**config.mk**
```make
export PLATFORM = ihp-sg13g2
export DESIGN_NAME = alu_seq_unit
export DESIGN_NICKNAME = d
export VERILOG_FILES = /design/src/rtl/alu_seq_pkg.sv /design/src/rtl/alu_seq_unit_seq_mul.sv /design/src/rtl/alu_seq_unit.sv
export SDC_FILE = /design/constraint.sdc
export NUM_CORES = 1
export LEC_CHECK = 0
export BUFFER_PORTS_ARGS = -buffer_cell sg13g2_buf_1
export CAP_MARGIN = 25
export CORE_MARGIN = 24
export CORE_UTILIZATION = 45
export CTS_BUF_LIST = sg13g2_buf_8
export DETAILED_ROUTE_END_ITERATION = 8
export PLACE_DENSITY_LB_ADDON = 0.1
export SYNTH_ARGS = -nofsm -noshare
export SYNTH_HDL_FRONTEND = slang
export SYNTH_SLANG_ARGS = --single-unit
```
**constraint.sdc**
```tcl
create_clock -name clk -period 1.99 [get_ports clk]
set_input_delay 0.398 -clock clk [delete_from_list [all_inputs] [get_ports clk]]
set_output_delay 0.398 -clock clk [all_outputs]
set_load 0.02 [all_outputs]
```
**src/rtl/alu_seq_pkg.sv**
```systemverilog
// Shared definitions for the sequential three-operand ALU: op codes and FSM states.
package alu_seq_pkg;

    localparam logic [2:0] OP_ADD3  = 3'd0;
    localparam logic [2:0] OP_MUL   = 3'd1;
    localparam logic [2:0] OP_ANDOR = 3'd2;
    localparam logic [2:0] OP_XOR3  = 3'd3;
    localparam logic [2:0] OP_SUB   = 3'd4;
    localparam logic [2:0] OP_CAT   = 3'd5;
    localparam logic [2:0] OP_MAC   = 3'd6;

    typedef enum logic [1:0] {
        IDLE = 2'd0,
        BUSY = 2'd1,
        DONE = 2'd2
    } state_t;

endpackage

```
**src/rtl/alu_seq_unit_seq_mul.sv**
```systemverilog
// Shift-add multiplier: loads on start, then adds one multiplier bit per cycle
// (LSB first) for exactly W cycles. done/p are valid in the last busy cycle so
// the owner can register the product on that same edge.
module seq_mul #(
    parameter int W = 8
) (
    input  logic             clk,
    input  logic             rst_n,
    input  logic             start,
    input  logic [W-1:0]     a,
    input  logic [W-1:0]     b,
    input  logic [2*W-1:0]   acc_init,
    output logic             done,
    output logic [2*W-1:0]   p
);
    localparam int CW = $clog2(W) + 1;
    localparam logic [CW-1:0] LAST_CNT = CW'(W - 1);

    logic [2*W-1:0] mcand_r;
    logic [W-1:0]   mplier_r;
    logic [2*W-1:0] acc_r;
    logic [CW-1:0]  cnt_r;
    logic           busy_r;
    logic [2*W-1:0] addend_s;
    logic [2*W-1:0] acc_nx_s;

    // Next accumulator value and completion decode for the current step.
    always_comb begin
        addend_s = mplier_r[0] ? mcand_r : '0;
        acc_nx_s = acc_r + addend_s;
        done     = busy_r && (cnt_r == LAST_CNT);
        p        = acc_nx_s;
    end

    // Operand load on start, then one shift-add step per busy cycle.
    always_ff @(posedge clk or negedge rst_n) begin
        if (!rst_n) begin
            mcand_r  <= '0;
            mplier_r <= '0;
            acc_r    <= '0;
            cnt_r    <= '0;
            busy_r   <= 1'b0;
        end else if (start) begin
            mcand_r  <= {{W{1'b0}}, a};
            mplier_r <= b;
            acc_r    <= acc_init;
            cnt_r    <= '0;
            busy_r   <= 1'b1;
        end else if (busy_r) begin
            acc_r    <= acc_nx_s;
            mcand_r  <= {mcand_r[2*W-2:0], 1'b0};
            mplier_r <= {1'b0, mplier_r[W-1:1]};
            cnt_r    <= cnt_r + CW'(1);
            busy_r   <= (cnt_r != LAST_CNT);
        end
    end

endmodule

```
**src/rtl/alu_seq_unit.sv**
```systemverilog
// Sequential three-operand ALU with valid/ready on both sides.
// Single-cycle ops are registered on the accept edge; multiply uses seq_mul.
// Optional macro ALU_SEQ_MAC_EN turns op 6 into a*b+c (accumulator preload);
// without it op 6 is reported as illegal.
module alu_seq_unit
    import alu_seq_pkg::*;
#(
    parameter int W = 8
) (
    input  logic             clk,
    input  logic             rst_n,
    input  logic             in_valid,
    output logic             in_ready,
    input  logic [W-1:0]     a,
    input  logic [W-1:0]     b,
    input  logic [W-1:0]     c,
    input  logic [2:0]       s,
    output logic             out_valid,
    input  logic             out_ready,
    output logic [2*W-1:0]   z,
    output logic             err
);
    state_t         state_r;
    state_t         state_nx_s;
    logic [2*W-1:0] z_r;
    logic           err_r;
    logic           accept_s;
    logic           is_mul_s;
    logic [W+1:0]   sum_s;
    logic [2*W-1:0] res_s;
    logic           ill_s;
    logic [2*W-1:0] acc_init_s;
    logic           mul_done_s;
    logic [2*W-1:0] mul_p_s;

    assign accept_s  = in_valid && (state_r == IDLE);
    assign in_ready  = (state_r == IDLE);
    assign out_valid = (state_r == DONE);
    assign z         = z_r;
    assign err       = err_r;

    // Classify the select as multi-cycle and pick the accumulator preload.
    always_comb begin
`ifdef ALU_SEQ_MAC_EN
        is_mul_s   = (s == OP_MUL) || (s == OP_MAC);
        acc_init_s = (s == OP_MAC) ? {{W{1'b0}}, c} : '0;
`else
        is_mul_s   = (s == OP_MUL);
        acc_init_s = '0;
`endif
    end

    // Single-cycle op results, zero-extended to 2W; illegal selects flag err.
    always_comb begin
        sum_s = {2'b00, a} + {2'b00, b} + {2'b00, c};
        res_s = '0;
        ill_s = 1'b0;
        case (s)
            OP_ADD3:  res_s[W+1:0] = sum_s;
            OP_MUL:   res_s        = '0;
`ifdef ALU_SEQ_MAC_EN
            OP_MAC:   res_s        = '0;
`endif
            OP_ANDOR: res_s[W-1:0] = (a & b) | c;
            OP_XOR3:  res_s[W-1:0] = a ^ b ^ c;
            OP_SUB:   res_s[W-1:0] = a - b;
            OP_CAT:   res_s        = {a, b};
            default: begin
                res_s = '0;
                ill_s = 1'b1;
            end
        endcase
    end

    seq_mul #(.W(W)) u_mul (
        .clk      (clk),
        .rst_n    (rst_n),
        .start    (accept_s && is_mul_s),
        .a        (a),
        .b        (b),
        .acc_init (acc_init_s),
        .done     (mul_done_s),
        .p        (mul_p_s)
    );

    // Transaction FSM next-state decode.
    always_comb begin
        state_nx_s = state_r;
        case (state_r)
            IDLE: begin
                if (accept_s) begin
                    state_nx_s = is_mul_s ? BUSY : DONE;
                end else begin
                    state_nx_s = IDLE;
                end
            end
            BUSY: begin
                if (mul_done_s) begin
                    state_nx_s = DONE;
                end else begin
                    state_nx_s = BUSY;
                end
            end
            DONE: begin
                if (out_ready) begin
                    state_nx_s = IDLE;
                end else begin
                    state_nx_s = DONE;
                end
            end
            default: state_nx_s = IDLE;
        endcase
    end

    // FSM state register.
    always_ff @(posedge clk or negedge rst_n) begin
        if (!rst_n) begin
            state_r <= IDLE;
        end else begin
            state_r <= state_nx_s;
        end
    end

    // Result and error registers; written only when a transaction completes.
    always_ff @(posedge clk or negedge rst_n) begin
        if (!rst_n) begin
            z_r   <= '0;
            err_r <= 1'b0;
        end else if (accept_s && !is_mul_s) begin
            z_r   <= res_s;
            err_r <= ill_s;
        end else if ((state_r == BUSY) && mul_done_s) begin
            z_r   <= mul_p_s;
            err_r <= 1'b0;
        end
    end

endmodule

```
==> results of run 1 <==
[worst max-delay path: cells and delay by family]
kind	cells	cell delay (ps)
compound gates	5	730
simple gates	3	420
xor+xnor	2	270
buf+inv	2	200
[layer usage]
layer   global-route usage  routed length (um)  vias up
Metal1                   -                   -     2977
Metal2               0.212               12800     2561
Metal3               0.115                9210      156
Metal4             0.00476                 999        5
Metal5                   0                  22        -
[through the flow]
step / std cells / cell area (um2) / setup slack [ps] / hold slack (ps) / total power, mW
floorplan: 787 / 10200 / -13.8 / 279 / 1.86
global placement: 889 / 10800 / -62.5 / 274 / 1.96
detailed placement: 889 / 10800 / -124 / 279 / 1.97
CTS: 906 / 11200 / 116 / 286 / 2.96
global route: 911 / 11300 / -93.7 / 308 / 3.06
finish: 911 / 11300 / 71.8 / 289 / 2.96
[what timing repair did]
| action | in CTS | in global routing |
|---|---|---|
| setup buffers | 0 | 5 |
| endpoints found under the setup margin | 0 | 7 |
| endpoints found under the hold margin | 0 | 0 |
| resized for setup | 0 | 10 |
[path summary, 6_finish.rpt]
kind	start	endpoint	slack [ps]	cells after the start
min reg2reg	err$_DFFE_PN0P_	err$_DFFE_PN0P_	290	2
min	err$_DFFE_PN0P_	err$_DFFE_PN0P_	290	2
max reg2reg	u_mul.acc_r[0]$_DFFE_PN0P_	u_mul.acc_r[15]$_DFFE_PN0P_	150	11
max	a[1]	z[6]$_DFFE_PN0P_	70	12
min in group asynchronous	rst_n	u_mul.mcand_r[14]$_DFFE_PN0P_	470	1
max in group asynchronous	rst_n	z[0]$_DFFE_PN0P_	1030	3
[flip-flops by register name, indices dropped and copies added, names as in the netlist]
register,flops
err,1
state_r,2
u_mul.acc_r,16
u_mul.busy_r,1
u_mul.cnt_r,4
u_mul.mcand_r,16
u_mul.mplier_r,8
z,16
[cells by family after synthesis]
group	count (synthesis)	share of synthesized area
DFF	64	0.308
and+or+nand+nor	298	0.246
AOI/OAI and AO/OA	227	0.228
xor gates and xnor gates	75	0.107
buffers and inverters	111	0.0897
muxes	12	0.0214
[cells in the final DEF (no fill, tap or decap), types with 20 or more instances in the layout]
cell type / netlist / final
buf_1: 59 / 165
nor2_1: 90 / 90
a21oi_1: 85 / 83
o21ai_1: 76 / 76
nand2_1: 75 / 74
dfrbpq_1: 64 / 64
xnor2_1: 49 / 49
inv_1: 38 / 38
a221oi_1: 26 / 26
xor2_1: 26 / 26
and2_1: 21 / 21
nand3_1: 21 / 21
buf_8: 6 / 20
[cell type report]
type | count | area, um2 | share of cell area
clock buffers | 17 | 401 | 0.0355
repair buffers | 180 | 1420 | 0.126
flip-flops and latches | 64 | 3140 | 0.277
multi-input cells | 612 | 6140 | 0.543
inverters | 38 | 207 | 0.0183
[power by group through the flow]
| stage | Sequential (mW) | Clock (mW) | Combinational, mW |
|---|---|---|---|
| after floorplan | 1.61 | 0 | 0.253 |
| after global placement | 1.61 | 0 | 0.353 |
| after detailed placement | 1.61 | 0 | 0.363 |
| after CTS | 1.60 | 1.00 | 0.364 |
| after global routing | 1.60 | 1.05 | 0.417 |
| final | 1.60 | 0.983 | 0.377 |
==> results.tsv, run 1 <==
stage	metric	value	unit
outcome	outcome	finished, violations left	
outcome	violations	max-fanout violations	
die	start_util	0.459	
setup_path	path_class	in -> reg	
route	drt-vias-per-instance	6.26	
route	finalWirelength	23000	um
yosys	netlist_top_cells_count	nor2_1 (90), a21oi_1 (85), o21ai_1 (76)	
yosys	synth_area_leaders	dfrbpq_1 (31%), a21oi_1 (7.6%), xnor2_1 (7.0%)	
worst_hold_path	hold_path_class	reg -> reg	
route	first_iter_violations	323	
timing	fin_tns_setup	0	ps
timing	rsz0062_at_grt	yes	
setup_path	worstSetupStartpointType	input port	
power	power_density	262	nW/um2
layout	final_nets	944	
setup_path	cp_slowest_stage_delay	180	ps
power	pwr-share-comb	0.127	
setup_path	end_kind	flop	
yosys	ys_types	35	
clocking	cts_sinks	64	
timing	period_share	0.964	
timing	max_slew.worst_pin.slew	410	ps
place	gp_congestion	0.499	
die	die-area	39300	um2
yosys	synth_top_cell_by_area	dfrbpq_1	
grt	grt_pass1_vias	5690	
power	p_switching	0.586	mW
layout	drive_gt1_frac	0.0494	
die	die_y	198	um
power	p_seq_frac	0.540	
yosys	synth_flop_cell	dfrbpq_1	
route	drcViolationCount	0	
clocking	h-tree-depth	4	
timing	drv_fanout	1	
route	detail_route.wl_per_cell	25.3	um
die	rows	39	
timing	finalMaxSlewViolations	0	
timing	layout_min_cycle_time	1920	ps
route	dr.pass1.iters	4	
clocking	clk_path_buf_depth	2	
route	ant_nets	0	
clocking	numCtsBuffers	17	
power	ir_worst_vdd	15.4	mV
power	swShare	0.198	
setup_path	slowest_stage	a221oi_1	
setup_path	worstPathArrival	2020	ps
grt	overflow	0	
clocking	cts_hold_buf	0	
layout	fin_util	0.510	
die	taps	0	
flow_run	cap_violations	0	
die	core_area	22100	um2
power	intPower	2.37	mW
timing	clock.fmax	0.521	GHz
layout	diodes	0	
grt	grt_pass1_wl	36500	um
yosys	synth_area	10200	um2
route	num_vias	5699	
timing	setup_viol	0	
yosys	syn-num-nets	818	
yosys	synth_most_common_cell	nor2_1	
clocking	cts_root_buf	buf_8	
place	dp.final_hpwl	19000	um
layout	fillers	1357	
clocking	clk_pin_slew	30	ps
yosys	yosysSeqAreaShare	0.308	
timing	final_hold_viol_count	0	
die	ios	50	
timing	relSlewSlack	0.837	
yosys	synth_top_area_share	0.308	
layout	areaGrowthSynthToFinish	11.2	%
grt	grt_usage	0.0800	
setup_path	crit_top_cell	a221oi_1	
grt	grt_max_degree	17	
clocking	clk_latency	230	ps
die	die_width	198	um
yosys	ys_warn_count	1	
power	p_leak	726	nW
setup_path	crit_required	2090	ps
yosys	avgSynthCellArea	12.9	um2
grt	antenna_found_initial	0	
timing	skew	7.22	ps
setup_path	crit_chain	buf_16 > xnor2_1 > xnor2_1 > nand3_1 > a21oi_2 > a221oi_1 > buf_2 > a221oi_1 > or4_1 > nand4_1 > a221oi_1 > a22oi_1	
yosys	netlist_instances	787	
yosys	ys_seq_elements	64	
setup_path	critPathMaxFanout	5	
power	clkPwrFrac	0.332	
place	portBuffers	49	
clocking	cts_tree	built	
No activity file was read; power rests on OpenSTA's default activity.
==> run 2, diff against run 1 <==
==> constraint.sdc (replaced) <==
create_clock -name clk -period 1.99 [get_ports clk]
set_input_delay 0.0995 -clock clk [delete_from_list [all_inputs] [get_ports clk]]
set_output_delay 0.0995 -clock clk [all_outputs]
set_load 0.02 [all_outputs]
==> results.tsv, run 2 (synthesis results as in run 1) <==
stage	metric	value	unit
outcome	outcome	finished, violations left	
outcome	violations	max-fanout violations	
route	first_iter_violations	350	
timing	period_share	0.937	
die	die_width	198	um
worst_hold_path	hold_start	out_ready	
grt	grt_pass1_wl	36700	um
layout	fin_util	0.495	
route	ant_nets	0	
setup_path	reg2reg_from	u_mul.acc_r[5]$_DFFE_PN0P_	
timing	setup_ws	125	ps
power	p_total	2.93	mW
die	taps	0	
route	finalWirelength	23200	um
power	pwr-share-comb	0.118	
route	wl_metal3	9550	um
route	drt-vias-per-instance	6.60	
power	swShare	0.198	
die	die-area	39300	um2
clocking	cts_root_buf	buf_8	
setup_path	crit_required	2080	ps
die	die_y	198	um
clocking	clk_path_buf_depth	2	
die	ios	50	
setup_path	worstPathArrival	1950	ps
power	p_switching	0.580	mW
clocking	cts_tree	built	
timing	setup_viol	0	
power	power_density	267	nW/um2
clocking	clk_pin_slew	30	ps
timing	final_hold_viol_count	0	
place	place_ws	-36.5	ps
route	num_vias	5818	
setup_path	path_class	reg -> reg	
grt	antenna_found_initial	0	
grt	grt_max_degree	17	
setup_path	timing.rr.end	z[15]$_DFFE_PN0P_	
timing	drv_fanout	1	
die	core_area	22100	um2
layout	diodes	0	
layout	areaGrowthSynthToFinish	7.80	%
worst_hold_path	whs_path_depth	3	
setup_path	worstSetupStartpointType	flop	
power	intPower	2.35	mW
clocking	cts_sinks	64	
timing	relSlewSlack	0.839	
route	dr.pass1.iters	5	
clocking	h-tree-depth	4	
setup_path	r2r_cells	11	
worst_hold_path	worstHoldEndpoint	state_r[1]$_DFF_PN0_	
layout	layout_commonest_cell	buf_1	
flow_run	cap_violations	0	
layout	drive_gt1_frac	0.0363	
clocking	cts_hold_buf	0	
place	placed_area	10500	um2
die	start_util	0.459	
power	ir_worst_vdd	5.54	mV
layout	final_nets	914	
setup_path	r2r_slack	120	ps
clocking	numCtsBuffers	17	
grt	grt_pass1_vias	5662	
timing	finalMaxSlewViolations	0	
route	drcViolationCount	0	
die	rows	39	
timing	layout_min_cycle_time	1870	ps
layout	fin_area	11000	um2
power	clkPwrFrac	0.336	
setup_path	critPathMaxFanout	6	
timing	worst_hold_slack	65.5	ps
setup_path	end_kind	flop	
worst_hold_path	hold_path_class	in -> reg	
clocking	clk_latency	230	ps
timing	clock.fmax	0.536	GHz
route	wl_metal4	1080	um
power	p_leak	746	nW
place	dp.final_hpwl	18800	um
grt	grt_usage	0.0804	
layout	final_cell_mix	buf_1 (146), nor2_1 (90), a21oi_1 (85)	
place	portBuffers	49	
place	gp_congestion	0.511	
timing	max_slew.worst_pin.slew	404	ps
timing	skew	6.01	ps
route	detail_route.wl_per_cell	26.3	um
power	p_seq_frac	0.546	
route	wirelength_metal2	12600	um
grt	overflow	0	
-- run 2: cell types whose count changed in the layout (fill, tap and decap cells not counted), moves of 2 or more --
| cell | before | now |
|---|---|---|
| buf_1 | 165 | 146 |
| buf_2 | 9 | 4 |
| buf_8 | 20 | 17 |
| a21oi_1 | 83 | 85 |
| a21oi_2 | 5 | 3 |
| buf_4 | 2 | 0 |
-- run 2: repair_timing --
action                                 CTS  global route
endpoints found under the hold margin    0             0
setup endpoints to repair                0             7
gates resized for setup                  0             2
setup buffers                            0             5
-- run 2: worst max-delay path by stage --
stage | slack [ps] | to | cells after the start | start
after floorplan | 240 | u_mul.acc_r[15]$_DFFE_PN0P_ | 12 | u_mul.mcand_r[6]$_DFFE_PN0P_
after global placement | 50 | z[8]$_DFFE_PN0P_ | 12 | b[1]
after detailed placement | -40 | z[8]$_DFFE_PN0P_ | 12 | b[1]
after CTS | 120 | z[15]$_DFFE_PN0P_ | 11 | u_mul.acc_r[4]$_DFFE_PN0P_
after global routing | -10 | z[15]$_DFFE_PN0P_ | 11 | u_mul.acc_r[5]$_DFFE_PN0P_
final | 120 | z[15]$_DFFE_PN0P_ | 11 | u_mul.acc_r[5]$_DFFE_PN0P_
-- run 2: power groups by stage --
stage	combinational, mW	sequential (mW)	clock [mW]
after floorplan	0.251	1.61	0
after CTS	0.339	1.60	1.00
after detailed placement	0.338	1.61	0
after global placement	0.331	1.61	0
final	0.346	1.60	0.984
after global routing	0.383	1.60	1.05
-- run 2: stage by stage --
stage,instances,setup TNS [ps]
2_1_floorplan,787,0
3_3_place_gp,859,0
3_5_place_dp,859,-39.8
4_1_cts,876,0
5_1_grt,881,-19.3
6_report,881,0
-- run 2: final cells by class --
class	instances	area, um2
multi-input cells	612	6120
flip-flops and latches	64	3140
repair buffers	150	1100
fillers	1363	11200
clock buffers	17	401
inverters	38	207
-- run 2: critical path: stages, from the launching register on --
cell	delay, ps
dfrbpq_1	210
a221oi_1	220
nand2_1	90
a22oi_1	120
buf_1	110
o21ai_1	80
and2_1	100
a22oi_1	220
a21o_1	140
nand4_1	160
xnor2_1	140
a221oi_1	130
-- run 2: layer usage --
layer / vias up / track usage / share of wire
Metal4: 0 / 0.00249 / 0.046
Metal5: - / 0 / 0
Metal1: 2921 / - / -
Metal2: 2722 / 0.214 / 0.54
Metal3: 175 / 0.117 / 0.41
==> run 3, diff against run 2 <==
--- a/config.mk
+++ b/config.mk
@@ -6,7 +6,6 @@
 export NUM_CORES = 1
 export LEC_CHECK = 0
 export BUFFER_PORTS_ARGS = -buffer_cell sg13g2_buf_1
-export CAP_MARGIN = 25
 export CORE_MARGIN = 24
 export CORE_UTILIZATION = 45
 export CTS_BUF_LIST = sg13g2_buf_8
==> constraint.sdc (replaced) <==
create_clock -name clk -period 1.58 [get_ports clk]
set_input_delay 0.079 -clock clk [delete_from_list [all_inputs] [get_ports clk]]
set_output_delay 0.079 -clock clk [all_outputs]
set_load 0.02 [all_outputs]
==> results.tsv, run 3 (synthesis results as in run 1) <==
stage	metric	value	unit
place	gp_congestion	0.484	
clocking	clk_latency	230	ps
route	wl_metal3	9700	um
layout	fillers	1323	
place	place_inst	960	
timing	setup_ws	-173	ps
timing	skew	6.37	ps
flow_run	cap_violations	0	
setup_path	critPathMaxFanout	4	
clocking	h-tree-depth	4	
timing	finalMaxSlewViolations	0	
outcome	outcome	finished, violations left	
timing	final_hold_viol_count	0	
clocking	cts_tree	built	
layout	layout_commonest_cell	buf_1	
route	first_iter_violations	371	
die	die-area	39300	um2
setup_path	end_kind	flop	
setup_path	path_class	reg -> reg	
place	place_ws	-265	ps
setup_path	worstSetupStartpointType	flop	
die	die_y	198	um
clocking	cts_sinks	64	
timing	drv_fanout	1	
route	num_vias	6267	
route	dr.pass1.iters	7	
place	portBuffers	49	
die	ios	50	
clocking	cts_root_buf	buf_8	
die	start_util	0.459	
die	die_width	198	um
layout	diodes	0	
layout	final_cell_mix	buf_1 (265), nor2_1 (87), o21ai_1 (76), a21oi_1 (76), nand2_1 (73)	
layout	drive_gt1_frac	0.0828	
route	ant_nets	0	
grt	grt_usage	0.0828	
die	rows	39	
die	taps	0	
layout	final_nets	1060	
power	p_leak	673	nW
route	drt-vias-per-instance	6.10	
timing	period_share	1.11	
route	finalWirelength	24500	um
timing	setup_viol	11	
layout	stdcell_count	1027	
power	p_total	3.77	mW
setup_path	worstPathArrival	1860	ps
timing	clock.fmax	0.571	GHz
clocking	clk_pin_slew	30	ps
timing	worst_hold_slack	40.5	ps
layout	areaGrowthSynthToFinish	21.0	%
power	ir_worst_vdd	3.74	mV
worst_hold_path	hold_path_class	in -> reg	
die	core_area	22100	um2
route	detail_route.wl_per_cell	23.9	um
place	placed_area	11300	um2
grt	overflow	0	
timing	rsz0062_at_grt	yes	
route	wirelength_metal2	13500	um
route	drcViolationCount	0	
clocking	clk_path_buf_depth	2	
grt	grt_pass1_wl	38200	um
grt	grt_pass1_vias	6018	
grt	antenna_found_initial	0	
timing	layout_min_cycle_time	1750	ps
timing	max_slew.worst_pin.slew	312	ps
route	wl_metal4	1310	um
power	power_density	306	nW/um2
place	dp.final_hpwl	19300	um
setup_path	crit_required	1680	ps
grt	grt_max_degree	17	
layout	fin_area	12300	um2
clocking	cts_hold_buf	0	
timing	relSlewSlack	0.876	
outcome	violations	max-fanout violations, negative setup slack	
clocking	numCtsBuffers	17	
-- run 3: cell types whose count changed in the layout (fill, tap and decap cells not counted), moves of 9 or more --
cell | previous run | this run
buf_1 | 146 | 265
dfrbpq_1 | 63 | 54
a21oi_1 | 85 | 76
a21oi_2 | 3 | 12
dfrbpq_2 | 1 | 10
buf_2 | 4 | 22
-- run 3: path summary, 6_finish.rpt --
check	end	cells past startpoint	slack [ps]	startpoint
worst max register to register	u_mul.acc_r[14]$_DFFE_PN0P_	14	-170	u_mul.mcand_r[6]$_DFFE_PN0P_
worst max-delay path	u_mul.acc_r[14]$_DFFE_PN0P_	14	-170	u_mul.mcand_r[6]$_DFFE_PN0P_
worst min-delay path	state_r[1]$_DFF_PN0_	3	40	out_ready
worst min register to register	z[5]$_DFFE_PN0P_	2	290	z[5]$_DFFE_PN0P_
max in group asynchronous	u_mul.mcand_r[1]$_DFFE_PN0P_	3	940	rst_n
min in group asynchronous	u_mul.mcand_r[12]$_DFFE_PN0P_	1	150	rst_n
-- run 3: what timing repair did --
item / 4_1_cts / 5_1_grt
pin swaps: 25 / 53
setup buffers: 16 / 35
endpoints found under the setup margin: 15 / 20
resized for setup: 15 / 34
-- run 3: per-stage QoR --
| stage | utilization | setup TNS (ps) |
|---|---|---|
| after floorplan | - | -325 |
| after global placement | 0.510 | -1630 |
| after detailed placement | 0.510 | -2430 |
| after CTS | 0.536 | -641 |
| after global routing | 0.556 | -3250 |
| final | 0.556 | -1050 |
-- run 3: per-layer routing --
layer	up-vias	track usage	part of all wire
Metal1	3209	-	-
Metal2	2821	0.222	0.55
Metal3	237	0.120	0.40
Metal4	0	0.000340	0.053
Metal5	-	0	0
-- run 3: layout make-up --
class | count | area (um2) | area share
multi-input cells | 612 | 6210 | 0.504
repair buffers | 296 | 2340 | 0.190
clock buffers | 17 | 401 | 0.0326
flip-flops and latches | 64 | 3150 | 0.256
inverters | 38 | 209 | 0.0170
-- run 3: critical path: stages, from the launching register on --
cell	delay [ps]
dfrbpq_2	200
buf_1	80
nand3_1	90
o21ai_1	60
buf_2	120
buf_2	80
a21o_1	110
a21oi_1	70
a221oi_1	170
o21ai_1	120
a21oi_1	100
xnor2_1	110
buf_1	90
o21ai_1	130
a21oi_2	90
-- run 3: where the power goes --
group / switching, mW / total (mW) / internal, mW
Combinational: 0.293 / 0.515 / 0.222
Sequential: 0 / 2.01 / 2.01
Clock: 0.459 / 1.24 / 0.780
